## src/rtl/mips_seq_pkg.sv

```systemverilog
// Shared encodings for the MIPS multicycle sequencers: FSM states, operations,
// shift-register commands and ALUOut mux selects.
package mips_seq_pkg;

    typedef enum logic [3:0] {
        ST_IDLE    = 4'd0,
        ST_SH_LOAD = 4'd1,
        ST_SH_RUN  = 4'd2,
        ST_SH_WB   = 4'd3,
        ST_MUL_RUN = 4'd4,
        ST_MUL_HI  = 4'd5,
        ST_MUL_LO  = 4'd6,
        ST_MUL_ERR = 4'd7
    } seq_state_e;

    typedef enum logic [1:0] {
        OP_MULT = 2'b00,
        OP_SLL  = 2'b01,
        OP_SRL  = 2'b10,
        OP_SRA  = 2'b11
    } seq_op_e;

    typedef enum logic [2:0] {
        FN_NOP  = 3'b000,
        FN_LOAD = 3'b001,
        FN_SLL  = 3'b010,
        FN_SRL  = 3'b011,
        FN_SRA  = 3'b100
    } reg_funct_e;

    typedef enum logic [1:0] {
        SRC_ALU    = 2'b00,
        SRC_SHIFT  = 2'b01,
        SRC_MUL_HI = 2'b10,
        SRC_MUL_LO = 2'b11
    } alu_out_src_e;

    function automatic reg_funct_e shift_funct(input seq_op_e op);
        reg_funct_e f;
        case (op)
            OP_SLL:  f = FN_SLL;
            OP_SRL:  f = FN_SRL;
            OP_SRA:  f = FN_SRA;
            default: f = FN_NOP;
        endcase
        return f;
    endfunction

endpackage

```

## src/rtl/mult_shift_sequencer.sv

```systemverilog
// Moore sequencer for shift (done 3 cycles after start, 2 when shamt=0) and MULT
// (HI then LO write after endMult, err after MULT_TIMEOUT run cycles); start only taken in IDLE.
module mult_shift_sequencer
    import mips_seq_pkg::*;
#(
    parameter int MULT_TIMEOUT = 40
) (
    input  logic       Clk,
    input  logic       reset,
    input  logic       start,
    input  logic [1:0] op,
    input  logic [4:0] shamt,
    input  logic       endMult,
    output logic       workMult,
    output logic       REG_reset,
    output logic [2:0] REG_funct,
    output logic [4:0] REG_NumberOfShifts,
    output logic [1:0] ALUOutSrc,
    output logic       ALUOut_load,
    output logic       hi_wr,
    output logic       lo_wr,
    output logic       busy,
    output logic       done,
    output logic       err,
    output logic [3:0] StateOut
);

    localparam int CNT_W = $clog2(MULT_TIMEOUT + 1);
    localparam logic [CNT_W-1:0] WD_LAST = CNT_W'(MULT_TIMEOUT - 1);

    seq_state_e       state_q, state_d;
    seq_op_e          op_q, op_d;
    logic [4:0]       shamt_q, shamt_d;
    logic [CNT_W-1:0] wd_q, wd_d;

    always_ff @(posedge Clk) begin
        if (reset) begin
            state_q <= ST_IDLE;
            op_q    <= OP_MULT;
            shamt_q <= 5'd0;
            wd_q    <= '0;
        end else begin
            state_q <= state_d;
            op_q    <= op_d;
            shamt_q <= shamt_d;
            wd_q    <= wd_d;
        end
    end

    always_comb begin
        state_d = state_q;
        op_d    = op_q;
        shamt_d = shamt_q;
        wd_d    = wd_q;
        case (state_q)
            ST_IDLE: begin
                if (start) begin
                    op_d    = seq_op_e'(op);
                    shamt_d = shamt;
                    if (seq_op_e'(op) == OP_MULT) begin
                        state_d = ST_MUL_RUN;
                        wd_d    = '0;
                    end else begin
                        state_d = ST_SH_LOAD;
                    end
                end
            end
            ST_SH_LOAD: state_d = (shamt_q == 5'd0) ? ST_SH_WB : ST_SH_RUN;
            ST_SH_RUN:  state_d = ST_SH_WB;
            ST_SH_WB:   state_d = ST_IDLE;
            ST_MUL_RUN: begin
                wd_d = wd_q + 1'b1;
                // A completion in the last allowed cycle still wins over the watchdog.
                if (endMult) begin
                    state_d = ST_MUL_HI;
                end else if (wd_q == WD_LAST) begin
                    state_d = ST_MUL_ERR;
                end
            end
            ST_MUL_HI:  state_d = ST_MUL_LO;
            ST_MUL_LO:  state_d = ST_IDLE;
            ST_MUL_ERR: state_d = ST_IDLE;
            default:    state_d = ST_IDLE;
        endcase
    end

    always_comb begin
        workMult           = 1'b0;
        REG_reset          = 1'b0;
        REG_funct          = FN_NOP;
        REG_NumberOfShifts = 5'd0;
        ALUOutSrc          = SRC_ALU;
        ALUOut_load        = 1'b0;
        hi_wr              = 1'b0;
        lo_wr              = 1'b0;
        done               = 1'b0;
        err                = 1'b0;
        busy               = 1'b0;
        StateOut           = ST_IDLE;
        // Reset masks the registered state so an in-flight op writes nothing.
        if (reset) begin
            REG_reset = 1'b1;
        end else begin
            busy     = (state_q != ST_IDLE);
            StateOut = state_q;
            case (state_q)
                ST_SH_LOAD: REG_funct = FN_LOAD;
                ST_SH_RUN: begin
                    REG_funct          = shift_funct(op_q);
                    REG_NumberOfShifts = shamt_q;
                end
                ST_SH_WB: begin
                    ALUOutSrc   = SRC_SHIFT;
                    ALUOut_load = 1'b1;
                    done        = 1'b1;
                end
                ST_MUL_RUN: workMult = 1'b1;
                ST_MUL_HI: begin
                    ALUOutSrc   = SRC_MUL_HI;
                    ALUOut_load = 1'b1;
                    hi_wr       = 1'b1;
                end
                ST_MUL_LO: begin
                    ALUOutSrc   = SRC_MUL_LO;
                    ALUOut_load = 1'b1;
                    lo_wr       = 1'b1;
                    done        = 1'b1;
                end
                ST_MUL_ERR: begin
                    err       = 1'b1;
                    REG_reset = 1'b1;
                end
                default: ;
            endcase
        end
    end

endmodule

```

## config.mk

```make
export PLATFORM = ihp-sg13g2
export DESIGN_NAME = mult_shift_sequencer
export DESIGN_NICKNAME = d
export VERILOG_FILES = /design/src/rtl/mips_seq_pkg.sv /design/src/rtl/mult_shift_sequencer.sv
export SDC_FILE = /design/constraint.sdc
export NUM_CORES = 1
export LEC_CHECK = 0
export BUFFER_PORTS_ARGS = -buffer_cell sg13g2_buf_2
export CAP_MARGIN = 5
export CORE_MARGIN = 20
export CORE_UTILIZATION = 54
export DETAILED_ROUTE_END_ITERATION = 6
export PLACE_DENSITY = 0.9
export SYNTH_ARGS = -nofsm -noshare
export SYNTH_HDL_FRONTEND = slang
export SYNTH_SLANG_ARGS = --single-unit
```

## constraint.sdc

```tcl
create_clock -name Clk -period 0.95 [get_ports Clk]
set_input_delay 0.0475 -clock Clk [delete_from_list [all_inputs] [get_ports Clk]]
set_output_delay 0.0475 -clock Clk [all_outputs]
set_load 0.01 [all_outputs]
```

Word level (Yosys, flattened, before mapping)

Index checks and enable logic that the tools add are counted.

Equal/unequal tests: 14
Add/subtract/negate cells: 1
Multiplexer cells: 31
Reduce and logical (&&, ||, !) cells: 10

Operators by type and width:

| cell                | count |
|---|---|
| $pmux 4 s5          | 1 |
| $eq 4x3->1 const B  | 4 |
| $mux 4              | 4 |
| $mux 1              | 15 |
| $mux 6              | 2 |
| $pmux 6 s2          | 1 |
| $mux 5              | 2 |
| $pmux 3 s3          | 1 |
| $eq 4x2->1 const B  | 2 |
| $add 6x1->6 const B | 1 |
| $eq 6x6->1 const B  | 1 |
| $mux 3              | 2 |
| $pmux 2 s3          | 1 |
| $pmux 3 s2          | 1 |
| $logic_not 5->1     | 1 |
| $eq 2x2->1 const B  | 2 |
| $eq 4x1->1 const B  | 1 |
| $logic_not 4->1     | 1 |
| $ne 2x2->1 const B  | 2 |
| $reduce_and 2->1    | 2 |
| $reduce_bool 4->1   | 1 |
| $ne 3x3->1 const B  | 1 |
| $reduce_and 3->1    | 1 |
| $reduce_or 3->1     | 1 |
| other kinds (5)     | 5 |

Bits of input ports: 11
Output and inout port bits: 22
Bits in registers: 17

Logic depth before layout (Yosys ltp)

Gate-level depths: netlist of run 1.

Word-level depth: 4
Mapped depth: 6
Mapped depth without buffers: 5

Worst setup path after synthesis of run 1

Ideal clock, no wire load.

Path type: reg2reg
Start point: reg wd_q[2]
End point: reg wd_q[5]
Path slack: 0.127 ns
Data required time: 0.829 ns
Data arrival time: 0.702 ns
Buffers on the path: 0
Cell stages (with the launch flop): 5
Path through: dfrbpq_1 nand4_1 nor2_1 mux2_1 nand2b_1

Cells in the longest elaborated chain, start to end: 2

Ends and longest elaborated chain:

| element                | RTL line                   | RTL |
|---|---|---|
| from (decl)            | mult_shift_sequencer.sv:34 | `logic [CNT_W-1:0] wd_q, wd_d;` |
| from (signal assigned) | mult_shift_sequencer.sv:46 | `wd_q <= wd_d;` |
| $add 6x1->6            | mult_shift_sequencer.sv:72 | `wd_d = wd_q + 1'b1;` |
| $pmux 6 s2             | mult_shift_sequencer.sv:55 | `case (state_q)` |

Every way passes these cells.
A chain may end at the register's enable or synchronous reset.

Final worst setup path of run 1

Start point: reg state_q[1]
End point: out REG_funct[2]

Cells in the longest elaborated chain, start to end: 3
Elaborated cells on any way between the ends: 4
Those cells by class: 2 x eq/ne; 2 x mux

Ends and longest elaborated chain:

| element                                  | RTL line                    | RTL |
|---|---|---|
| from (decl)                              | mult_shift_sequencer.sv:31  | `seq_state_e state_q, state_d;` |
| from (signal assigned)                   | mult_shift_sequencer.sv:43  | `state_q <= state_d;` |
| $eq 4x2->1 or $eq 4x1->1 (tied branches) | mult_shift_sequencer.sv:106 | `case (state_q)` |
| $pmux 3 s2 *                             | mult_shift_sequencer.sv:106 |  |
| $mux 3 *                                 | mult_shift_sequencer.sv:101 | `if (reset) begin` |
| to (decl)                                | mult_shift_sequencer.sv:16  | `output logic [2:0] REG_funct,` |

Mark *: on every way between the ends. The rest lies on a longest branch, timed or not.

==> flow_metrics.env, run 1 <==
export IMPL_dr_pass1_iters=4
export IMPL_area_delta_synth_final_pct=29.0
export IMPL_cts_root_buf="buf_2"
export IMPL_first_global_vias=1138
export IMPL_n_antenna_cell=0
export IMPL_period_share_pct=101
export IMPL_r2r_slack_ns=0.02
export IMPL_finalHoldViolations=0
export IMPL_tap_cells=0
export IMPL_layout_nets=224
export IMPL_vias=1181
export IMPL_mappedNetlistArea_sq_um=2110
export IMPL_r2r_end="state_q[0]"
export IMPL_p_leak_nw=68.4
export IMPL_die_w_um=103
export IMPL_hold_start="shamt[3]"
export IMPL_yosysWarnings=1
export IMPL_min_period_ns=0.960
export IMPL_p_comb_share_pct=30.1
export IMPL_route_detailed_drc=0
export IMPL_die_h_um=103
export IMPL_rr_startpoint="shamt_q[1]"
export IMPL_fmax_mhz=1040
export IMPL_hp_class="primary input to flip-flop"
export IMPL_start_util_pct=60.2
export IMPL_fp_dieArea_sq_um=10500
export IMPL_ys_flop_type="dfrbpq_1"
export IMPL_cts_sinks=16
export IMPL_drt_total_wl_um=4540
export IMPL_htree_levels=2
export IMPL_violations="negative setup slack"
export IMPL_swShare_pct=25.1
export IMPL_path_clk_slew_ns=0.05
export IMPL_whs_path_depth=3
export IMPL_dp_hpwl_um=3450
export IMPL_p_int_w=0.00137
export IMPL_rsz0062_at_grt="yes"
export IMPL_rows=15
export IMPL_hold_path_end="shamt_q[3]"
export IMPL_p_clk_share_pct=13.5
export IMPL_overflow=0
export IMPL_drv_fanout=0
export IMPL_avgSynthCellArea_sq_um=14.5
export IMPL_endpoint_kind="output pin"
export IMPL_skew_ns=0.00760
export IMPL_critPathMaxFanout=7
export IMPL_netlist_cell_type_count=35
export IMPL_wl_metal2_um=2540
export IMPL_synth_common_cells="16 x dfrbpq_1, 12 x o21ai_1, 11 x and2_1"
export IMPL_path_class="flip-flop to output pin"
export IMPL_p_seq_share_pct=56.5
export IMPL_gp_congestion=0.510
export IMPL_seq_area_frac_synth_pct=37.1
export IMPL_synth_seq_cells=16
export IMPL_reg2reg_depth=3
export IMPL_worstPathArrival_ns=0.91
export IMPL_cellPowerDensity_nw_per_um2=669
export IMPL_synth_cells=146
export IMPL_clock_latency_ns=0.18
export IMPL_core_sq_um=3510
export IMPL_grt_max_degree=9
export IMPL_io_pins=33
export IMPL_wire_per_inst_um=21.5
export IMPL_start_kind="flip-flop"
export IMPL_synth_most_common_cell="dfrbpq_1"
export IMPL_ctsHoldBuffers=0
export IMPL_cap_violations=0
export IMPL_ir_drop_v=0.0129
export IMPL_status="complete, but fails checks"
export IMPL_antenna_found_initial=0
export IMPL_cp_required_ns=0.90
export IMPL_clk_path_buf_depth=2
export IMPL_setup_slack_ns=-0.0104
export IMPL_post_drt_via_cell_ratio=5.60
export IMPL_power_switching_w=0.000458
export IMPL_grt_pass1_wl_um=7020
export IMPL_numCtsBuffers=5
export IMPL_drtAntennaViolNets=0
export IMPL_routed_wl_metal4_um=273
export IMPL_relSlewSlack_pct=90.5
export IMPL_drtIter0Drc=120
export IMPL_synth_top_cells_by_area="dfrbpq_1 37%, a21oi_2 5.5%, o21ai_1 5.2%, and2_1 4.7%, nand2_2 4.6%"
export IMPL_holdWs_ns=0.0280
export IMPL_synth_top_cell_by_area="dfrbpq_1"
export IMPL_cts_tree="built"
export IMPL_drive_gt1_share_pct=40.3
export IMPL_setup_violations=1
export IMPL_track_usage_pct=5.99
export IMPL_utilization_pct=77.6
export IMPL_wl_metal3_um=1730
export IMPL_slew_violations=0
export IMPL_worst_pin_slew_ns=0.239
export IMPL_yosysTopAreaCellShare_pct=37.1
export IMPL_io_buffers=31
## critical path: stages (launching register included)
cell      delay (ns)
dfrbpq_2        0.20
buf_8           0.08
nor2b_2         0.11
and2_2          0.15
and3_1          0.12
buf_2           0.08
## cell type report
| cell class | count | area [sq um] |
|---|---|---|
| Clock buffer | 5 | 45.4 |
| Fill cell | 152 | 786 |
| Inverter | 3 | 18.1 |
| Multi-Input combinational cell | 114 | 1200 |
| Sequential cell | 16 | 789 |
| Tie cell | 17 | 123 |
| Timing Repair Buffer | 56 | 553 |
## per-layer routing
layer	vias to the layer above	share of wire, %	track usage [%]
Metal1	611	-	-
Metal2	515	56	17.1
Metal3	55	38	7.93
Metal4	0	6.0	0.183
Metal5	-	0	0
## cells in the final DEF (no fill, tap or decap), drive strengths merged
cell	netlist	final
nand2	19	19
or3	1	1
nand2b	10	10
a21oi	15	15
dfrbpq	16	16
o21ai	12	12
xor2	2	2
nand3b	2	2
nor2b	12	12
tiehi	1	16
nor4	1	1
a21o	1	1
inv	3	3
or4	2	2
a221oi	1	1
and2	11	11
nand3	2	2
and3	1	1
tielo	1	1
mux2	1	1
nand4	1	1
buf	11	61
nor3	7	7
or2	2	2
nor2	10	10
a22oi	1	1
## how the worst max path moves through the flow
stage	from	endpoint	slack, ns	cells past startpoint
finish	state_q[1]	REG_funct[2]	-0.01	5
global route	state_q[1]	workMult	-0.07	5
CTS	state_q[1]	REG_funct[2]	-0.02	5
detailed placement	state_q[1]	REG_funct[2]	-0.008	5
global placement	state_q[1]	REG_funct[2]	0.04	5
floorplan	wd_q[2]	wd_q[5]	0.13	4
## flip-flops by register name (all words and copies together) (netlist names)
signal / cells
state_q: 3
shamt_q: 5
op_q: 2
wd_q: 6
## what timing repair did
action	CTS	global route
resized for setup	11	13
hold endpoints to repair	0	0
setup buffers	6	3
endpoints found under the setup margin	17	32
pin swaps	3	12
## logic make-up after synthesis
logic type / share of synthesized area (%)
buf+inv: 7.56
flops: 37.1
mux: 0.859
other cells: 0.687
simple gates: 36.9
xor+xnor: 1.37
compound gates: 15.5
## power groups by stage
| stage | clock [W] | combinational [W] | sequential, W |
|---|---|---|---|
| 6_report | 0.000245 | 0.000548 | 0.00103 |
| 4_1_cts | 0.000254 | 0.000472 | 0.00103 |
| 3_5_place_dp | 0 | 0.000424 | 0.00104 |
| 2_1_floorplan | 0 | 0.000348 | 0.00103 |
| 3_3_place_gp | 0 | 0.000408 | 0.00103 |
| 5_1_grt | 0.000278 | 0.000593 | 0.00103 |
## stage by stage
step	cells	instance area [sq um]	setup TNS (ns)	power (W)	worst slack, ns
final	211	2730	-0.0104	0.00182	-0.0104
after global routing	211	2730	-0.611	0.00190	-0.0688
after CTS	208	2620	-0.0319	0.00175	-0.0209
after detailed placement	197	2490	-0.00827	0.00146	-0.00827
after global placement	197	2490	0	0.00144	0.0352
after floorplan	161	2220	0	0.00138	0.127
Power figures use the tool's default switching activity.
==> run 2: changes to the inputs <==
Settings changed: SETUP_SLACK_MARGIN from default to 0.2.
==> flow_metrics.env, run 2 (synthesis results as in run 1) <==
export IMPL_start_util_pct=60.2
export IMPL_io_buffers=31
export IMPL_route_detailed_drc=0
export IMPL_path_clk_slew_ns=0.06
export IMPL_gp_congestion=0.511
export IMPL_n_antenna_cell=0
export IMPL_cellPowerDensity_nw_per_um2=682
export IMPL_first_global_vias=1226
export IMPL_rsz0062_at_grt="yes"
export IMPL_drt_total_wl_um=6200
export IMPL_violations="negative setup slack"
export IMPL_hp_class="primary input to flip-flop"
export IMPL_setup_slack_ns=-0.0798
export IMPL_io_pins=33
export IMPL_cts_sinks=16
export IMPL_power_total_w=0.00203
export IMPL_clk_path_buf_depth=2
export IMPL_r2r_end="wd_q[4]"
export IMPL_die_w_um=103
export IMPL_overflow=0
export IMPL_track_usage_pct=6.82
export IMPL_die_h_um=103
export IMPL_start_kind="flip-flop"
export IMPL_slew_violations=0
export IMPL_utilization_pct=84.8
export IMPL_cts_root_buf="buf_2"
export IMPL_top_regs="wd_q: 6 flops, shamt_q: 5 flops, state_q: 3 flops"
export IMPL_layout_nets=238
export IMPL_regMostFlops="wd_q"
export IMPL_worst_pin_slew_ns=0.193
export IMPL_grt_pass1_wl_um=7900
export IMPL_skew_ns=0.00831
export IMPL_setup_violations=26
export IMPL_tap_cells=0
export IMPL_grt_max_degree=8
export IMPL_hold_start="shamt[3]"
export IMPL_ctsHoldBuffers=0
export IMPL_post_drt_via_cell_ratio=6.15
export IMPL_endpoint_kind="flip-flop"
export IMPL_drive_gt1_share_pct=43.9
export IMPL_final_common_cell="buf_2"
export IMPL_critPathMaxFanout=7
export IMPL_largest_register_ffs=6
export IMPL_mostFrequentLayoutCells="38 x buf_2, 27 x buf_1, 16 x tiehi, 12 x o21ai_1"
export IMPL_fmax_mhz=971
export IMPL_cap_violations=0
export IMPL_dp_hpwl_um=3420
export IMPL_finalNonFillerCells=228
export IMPL_htree_levels=2
export IMPL_clock_latency_ns=0.19
export IMPL_rr_startpoint="state_q[1]"
export IMPL_drv_fanout=0
export IMPL_area_delta_synth_final_pct=40.9
export IMPL_r2r_slack_ns=-0.08
export IMPL_place_inst=192
export IMPL_reg2reg_depth=7
export IMPL_ir_drop_v=0.0154
export IMPL_cp_required_ns=1.01
export IMPL_wire_per_inst_um=27.2
export IMPL_core_sq_um=3510
export IMPL_numCtsBuffers=5
export IMPL_cts_tree="built"
export IMPL_fp_dieArea_sq_um=10500
export IMPL_whs_path_depth=3
export IMPL_path_class="flip-flop to flip-flop"
export IMPL_vias=1402
export IMPL_min_period_ns=1.03
export IMPL_relSlewSlack_pct=92.3
export IMPL_finalHoldViolations=0
export IMPL_p_leak_nw=62.6
export IMPL_drtAntennaViolNets=0
export IMPL_dr_pass1_iters=4
export IMPL_drtIter0Drc=173
export IMPL_antenna_found_initial=0
export IMPL_rows=15
export IMPL_hold_path_end="shamt_q[3]"
export IMPL_worstPathArrival_ns=1.09
export IMPL_period_share_pct=108
export IMPL_status="complete, but fails checks"
==> run 2: changes by cell type in the layout (fill, tap and decap cells not counted), moves of 2 or more <==
cell / delta
a21oi_1: -2
a21oi_2: +2
buf_1: +14
buf_2: -4
buf_4: +3
buf_8: +4
dfrbpq_1: -4
dfrbpq_2: +4
nor2_1: -4
nor2_2: +4
nor3_1: -2
nor3_2: +2
==> run 2: routing by layer <==
layer / up-vias / global-route usage (%) / routed length, um
Metal3: 112 / 9.10 / 2280
Metal1: 643 / - / -
Metal2: 647 / 19.6 / 3070
Metal4: 0 / 0 / 853
Metal5: - / 0 / 0
==> run 2: area by class of cell <==
cell class	count	area (sq um)
fill	113	535
tie	17	123
sequential	16	797
timing repair buffer	70	735
inverter	3	18.1
clock buffer	8	67.1
multi-input combinational	114	1240
==> run 2: timing repair <==
item,in CTS,in global routing
setup endpoints to repair,37,37
gates resized for setup,24,12
setup buffers,20,8
pin swaps,12,10
==> run 2: how the worst max path moves through the flow <==
stage	endpoint	depth (start not counted)	startpoint	slack [ns]
2_1_floorplan	wd_q[5]	4	wd_q[0]	0.15
3_3_place_gp	REG_funct[2]	5	state_q[1]	0.06
3_5_place_dp	REG_funct[2]	5	state_q[1]	0.02
4_1_cts	REG_funct[2]	5	state_q[1]	-0.01
5_1_grt	wd_q[4]	7	state_q[1]	-0.11
6_report	wd_q[4]	7	state_q[1]	-0.08
==> run 2: metrics by stage <==
stage	setup WS, ns	hold WS [ns]	setup TNS (ns)	instance area, sq um
6_report	-0.0798	0.0307	-0.720	2980
5_1_grt	-0.108	0.0140	-1.98	2980
4_1_cts	-0.0134	0.0289	-0.0184	2840
3_5_place_dp	0.0229	0.222	0	2460
3_3_place_gp	0.0624	0.220	0	2460
2_1_floorplan	0.146	0.126	0	2240
==> run 2: worst max-delay path, cell delays in order, from the launching register on <==
cell and delay (ns):
dfrbpq_2 0.21, buf_4 0.09, or2_1 0.16, buf_8 0.10
buf_4 0.08, nor3_2 0.10, a21oi_1 0.07, o21ai_1 0.09
==> run 2: report_power, final <==
group,switching (W),internal (W)
Clock,0.000163,0.000140
Sequential,0.0000447,0.000991
Combinational,0.000351,0.000339
==> run 3: changes to the inputs <==
Settings changed: REMOVE_ABC_BUFFERS from default to 1.
==> flow_metrics.env, run 3 (synthesis results as in run 1) <==
export IMPL_cp_required_ns=1.00
export IMPL_n_antenna_cell=0
export IMPL_multi_input_area_sq_um=1260
export IMPL_path_clk_slew_ns=0.07
export IMPL_pre_cts_ws_ns=0.00205
export IMPL_drv_fanout=0
export IMPL_start_util_pct=60.2
export IMPL_cellPowerDensity_nw_per_um2=670
export IMPL_drt_total_wl_um=7600
export IMPL_wire_per_inst_um=32.5
export IMPL_seq_area_sq_um=791
export IMPL_critPathMaxFanout=5
export IMPL_swShare_pct=29.4
export IMPL_period_share_pct=112
export IMPL_dp_hpwl_um=3510
export IMPL_fmax_mhz=942
export IMPL_regMostFlops="wd_q"
export IMPL_path_class="flip-flop to flip-flop"
export IMPL_rows=15
export IMPL_clock_latency_ns=0.21
export IMPL_grt_pass1_wl_um=9030
export IMPL_setup_violations=34
export IMPL_drtAntennaViolNets=0
export IMPL_power_total_w=0.00213
export IMPL_hp_class="primary input to flip-flop"
export IMPL_worst_pin_slew_ns=0.230
export IMPL_p_seq_share_pct=49.0
export IMPL_violations="negative setup slack"
export IMPL_place_inst=194
export IMPL_final_common_cell="buf_2"
export IMPL_critPathTopFamily="compound AO/OA/AOI/OAI gates"
export IMPL_io_pins=33
export IMPL_vias=1551
export IMPL_first_global_vias=1299
export IMPL_cpMaxStageDelayCell="dfrbpq_2"
export IMPL_path_cells="buf_2 -> buf_2 -> nor2_1 -> a22oi_1 -> a221oi_1"
export IMPL_rsz0062_at_grt="yes"
export IMPL_crit_top_cell="buf_2"
export IMPL_route_detailed_drc=0
export IMPL_ir_drop_v=0.00722
export IMPL_core_sq_um=3510
export IMPL_power_switching_w=0.000627
export IMPL_skew_ns=0.0181
export IMPL_p_leak_nw=58.2
export IMPL_path_buf_inv=2
export IMPL_start_kind="flip-flop"
export IMPL_mostFrequentLayoutCells="47 x buf_2, 20 x buf_1, 17 x nand2_2, 16 x tiehi"
export IMPL_cpPeakStageDelay_ns=0.24
export IMPL_post_drt_via_cell_ratio=6.63
export IMPL_cts_tree="built"
export IMPL_antenna_found_initial=0
export IMPL_clk_path_buf_depth=2
export IMPL_drtIter0Drc=211
export IMPL_grt_max_degree=9
export IMPL_min_period_ns=1.06
export IMPL_cts_root_buf="buf_2"
export IMPL_finalHoldViolations=0
export IMPL_setup_tns_final_ns=-1.97
export IMPL_dr_pass1_iters=4
export IMPL_largest_register_ffs=6
export IMPL_io_buffers=31
export IMPL_setup_slack_ns=-0.111
export IMPL_p_int_w=0.00150
export IMPL_p_comb_share_pct=37.7
export IMPL_die_h_um=103
export IMPL_layout_nets=247
export IMPL_tap_cells=0
export IMPL_drive_gt1_share_pct=48.3
export IMPL_endpoint_kind="flip-flop"
export IMPL_gp_congestion=0.490
export IMPL_top_regs="wd_q: 6 flops, shamt_q: 5 flops, state_q: 3 flops"
export IMPL_cap_violations=0
export IMPL_slew_violations=0
export IMPL_track_usage_pct=8.03
export IMPL_overflow=0
export IMPL_relSlewSlack_pct=90.8
export IMPL_p_clk_share_pct=13.3
export IMPL_nFillCells=86
export IMPL_die_w_um=103
export IMPL_status="complete, but fails checks"
export IMPL_finalNonFillerCells=234
export IMPL_numCtsBuffers=5
export IMPL_area_delta_synth_final_pct=50.7
export IMPL_cts_sinks=16
export IMPL_worstPathArrival_ns=1.11
export IMPL_fp_dieArea_sq_um=10500
export IMPL_htree_levels=2
## run 3: power groups by stage
stage               clock, W  combinational [W]  sequential (W)
global route        0.000310           0.000837         0.00104
floorplan                  0           0.000256         0.00105
finish              0.000283           0.000804         0.00104
CTS                 0.000253           0.000571         0.00104
global placement           0           0.000404         0.00104
detailed placement         0           0.000423         0.00104
## run 3: worst min-delay path, stage by stage
cell and delay, ns:
buf_2 0.06, nand2_2 0.03, a21oi_2 0.04
## run 3: layout make-up
class,count,area share [%]
inverters,3,0.912
tie cells,17,3.88
clock buffers,5,1.43
multi-input cells,114,39.6
flip-flops and latches,16,24.9
repair buffers,79,29.3
## run 3: path summary, 6_finish.rpt
path / from / slack (ns) / depth (start not counted) / endpoint
min: shamt[3] / 0.01 / 3 / shamt_q[3]
max reg2reg: state_q[0] / -0.11 / 5 / state_q[0]
max: state_q[0] / -0.11 / 5 / state_q[0]
min reg2reg: shamt_q[2] / 0.32 / 2 / shamt_q[2]
## run 3: metal layers
metal	routed length (um)	global-route usage [%]
Metal4	1340	1.87
Metal5	35	0
Metal2	3430	21.9
Metal3	2800	10.2
## run 3: through the flow
stage | instance area (sq um) | hold WS, ns | util [%]
after CTS | 2840 | 0.0221 | 80.9
after detailed placement | 2460 | 0.216 | 70.2
final | 3180 | 0.0144 | 90.6
after floorplan | 2080 | 0.0974 | -
after global routing | 3180 | -0.00217 | 90.6
after global placement | 2460 | 0.215 | 70.2
## run 3: what timing repair did
action / 4_1_cts / 5_1_grt
hold buffers: 0 / 4
resized for setup: 41 / 22
endpoints found under the setup margin: 37 / 37
pin swaps: 15 / 14
hold endpoints to repair: 0 / 4
setup buffers: 18 / 13
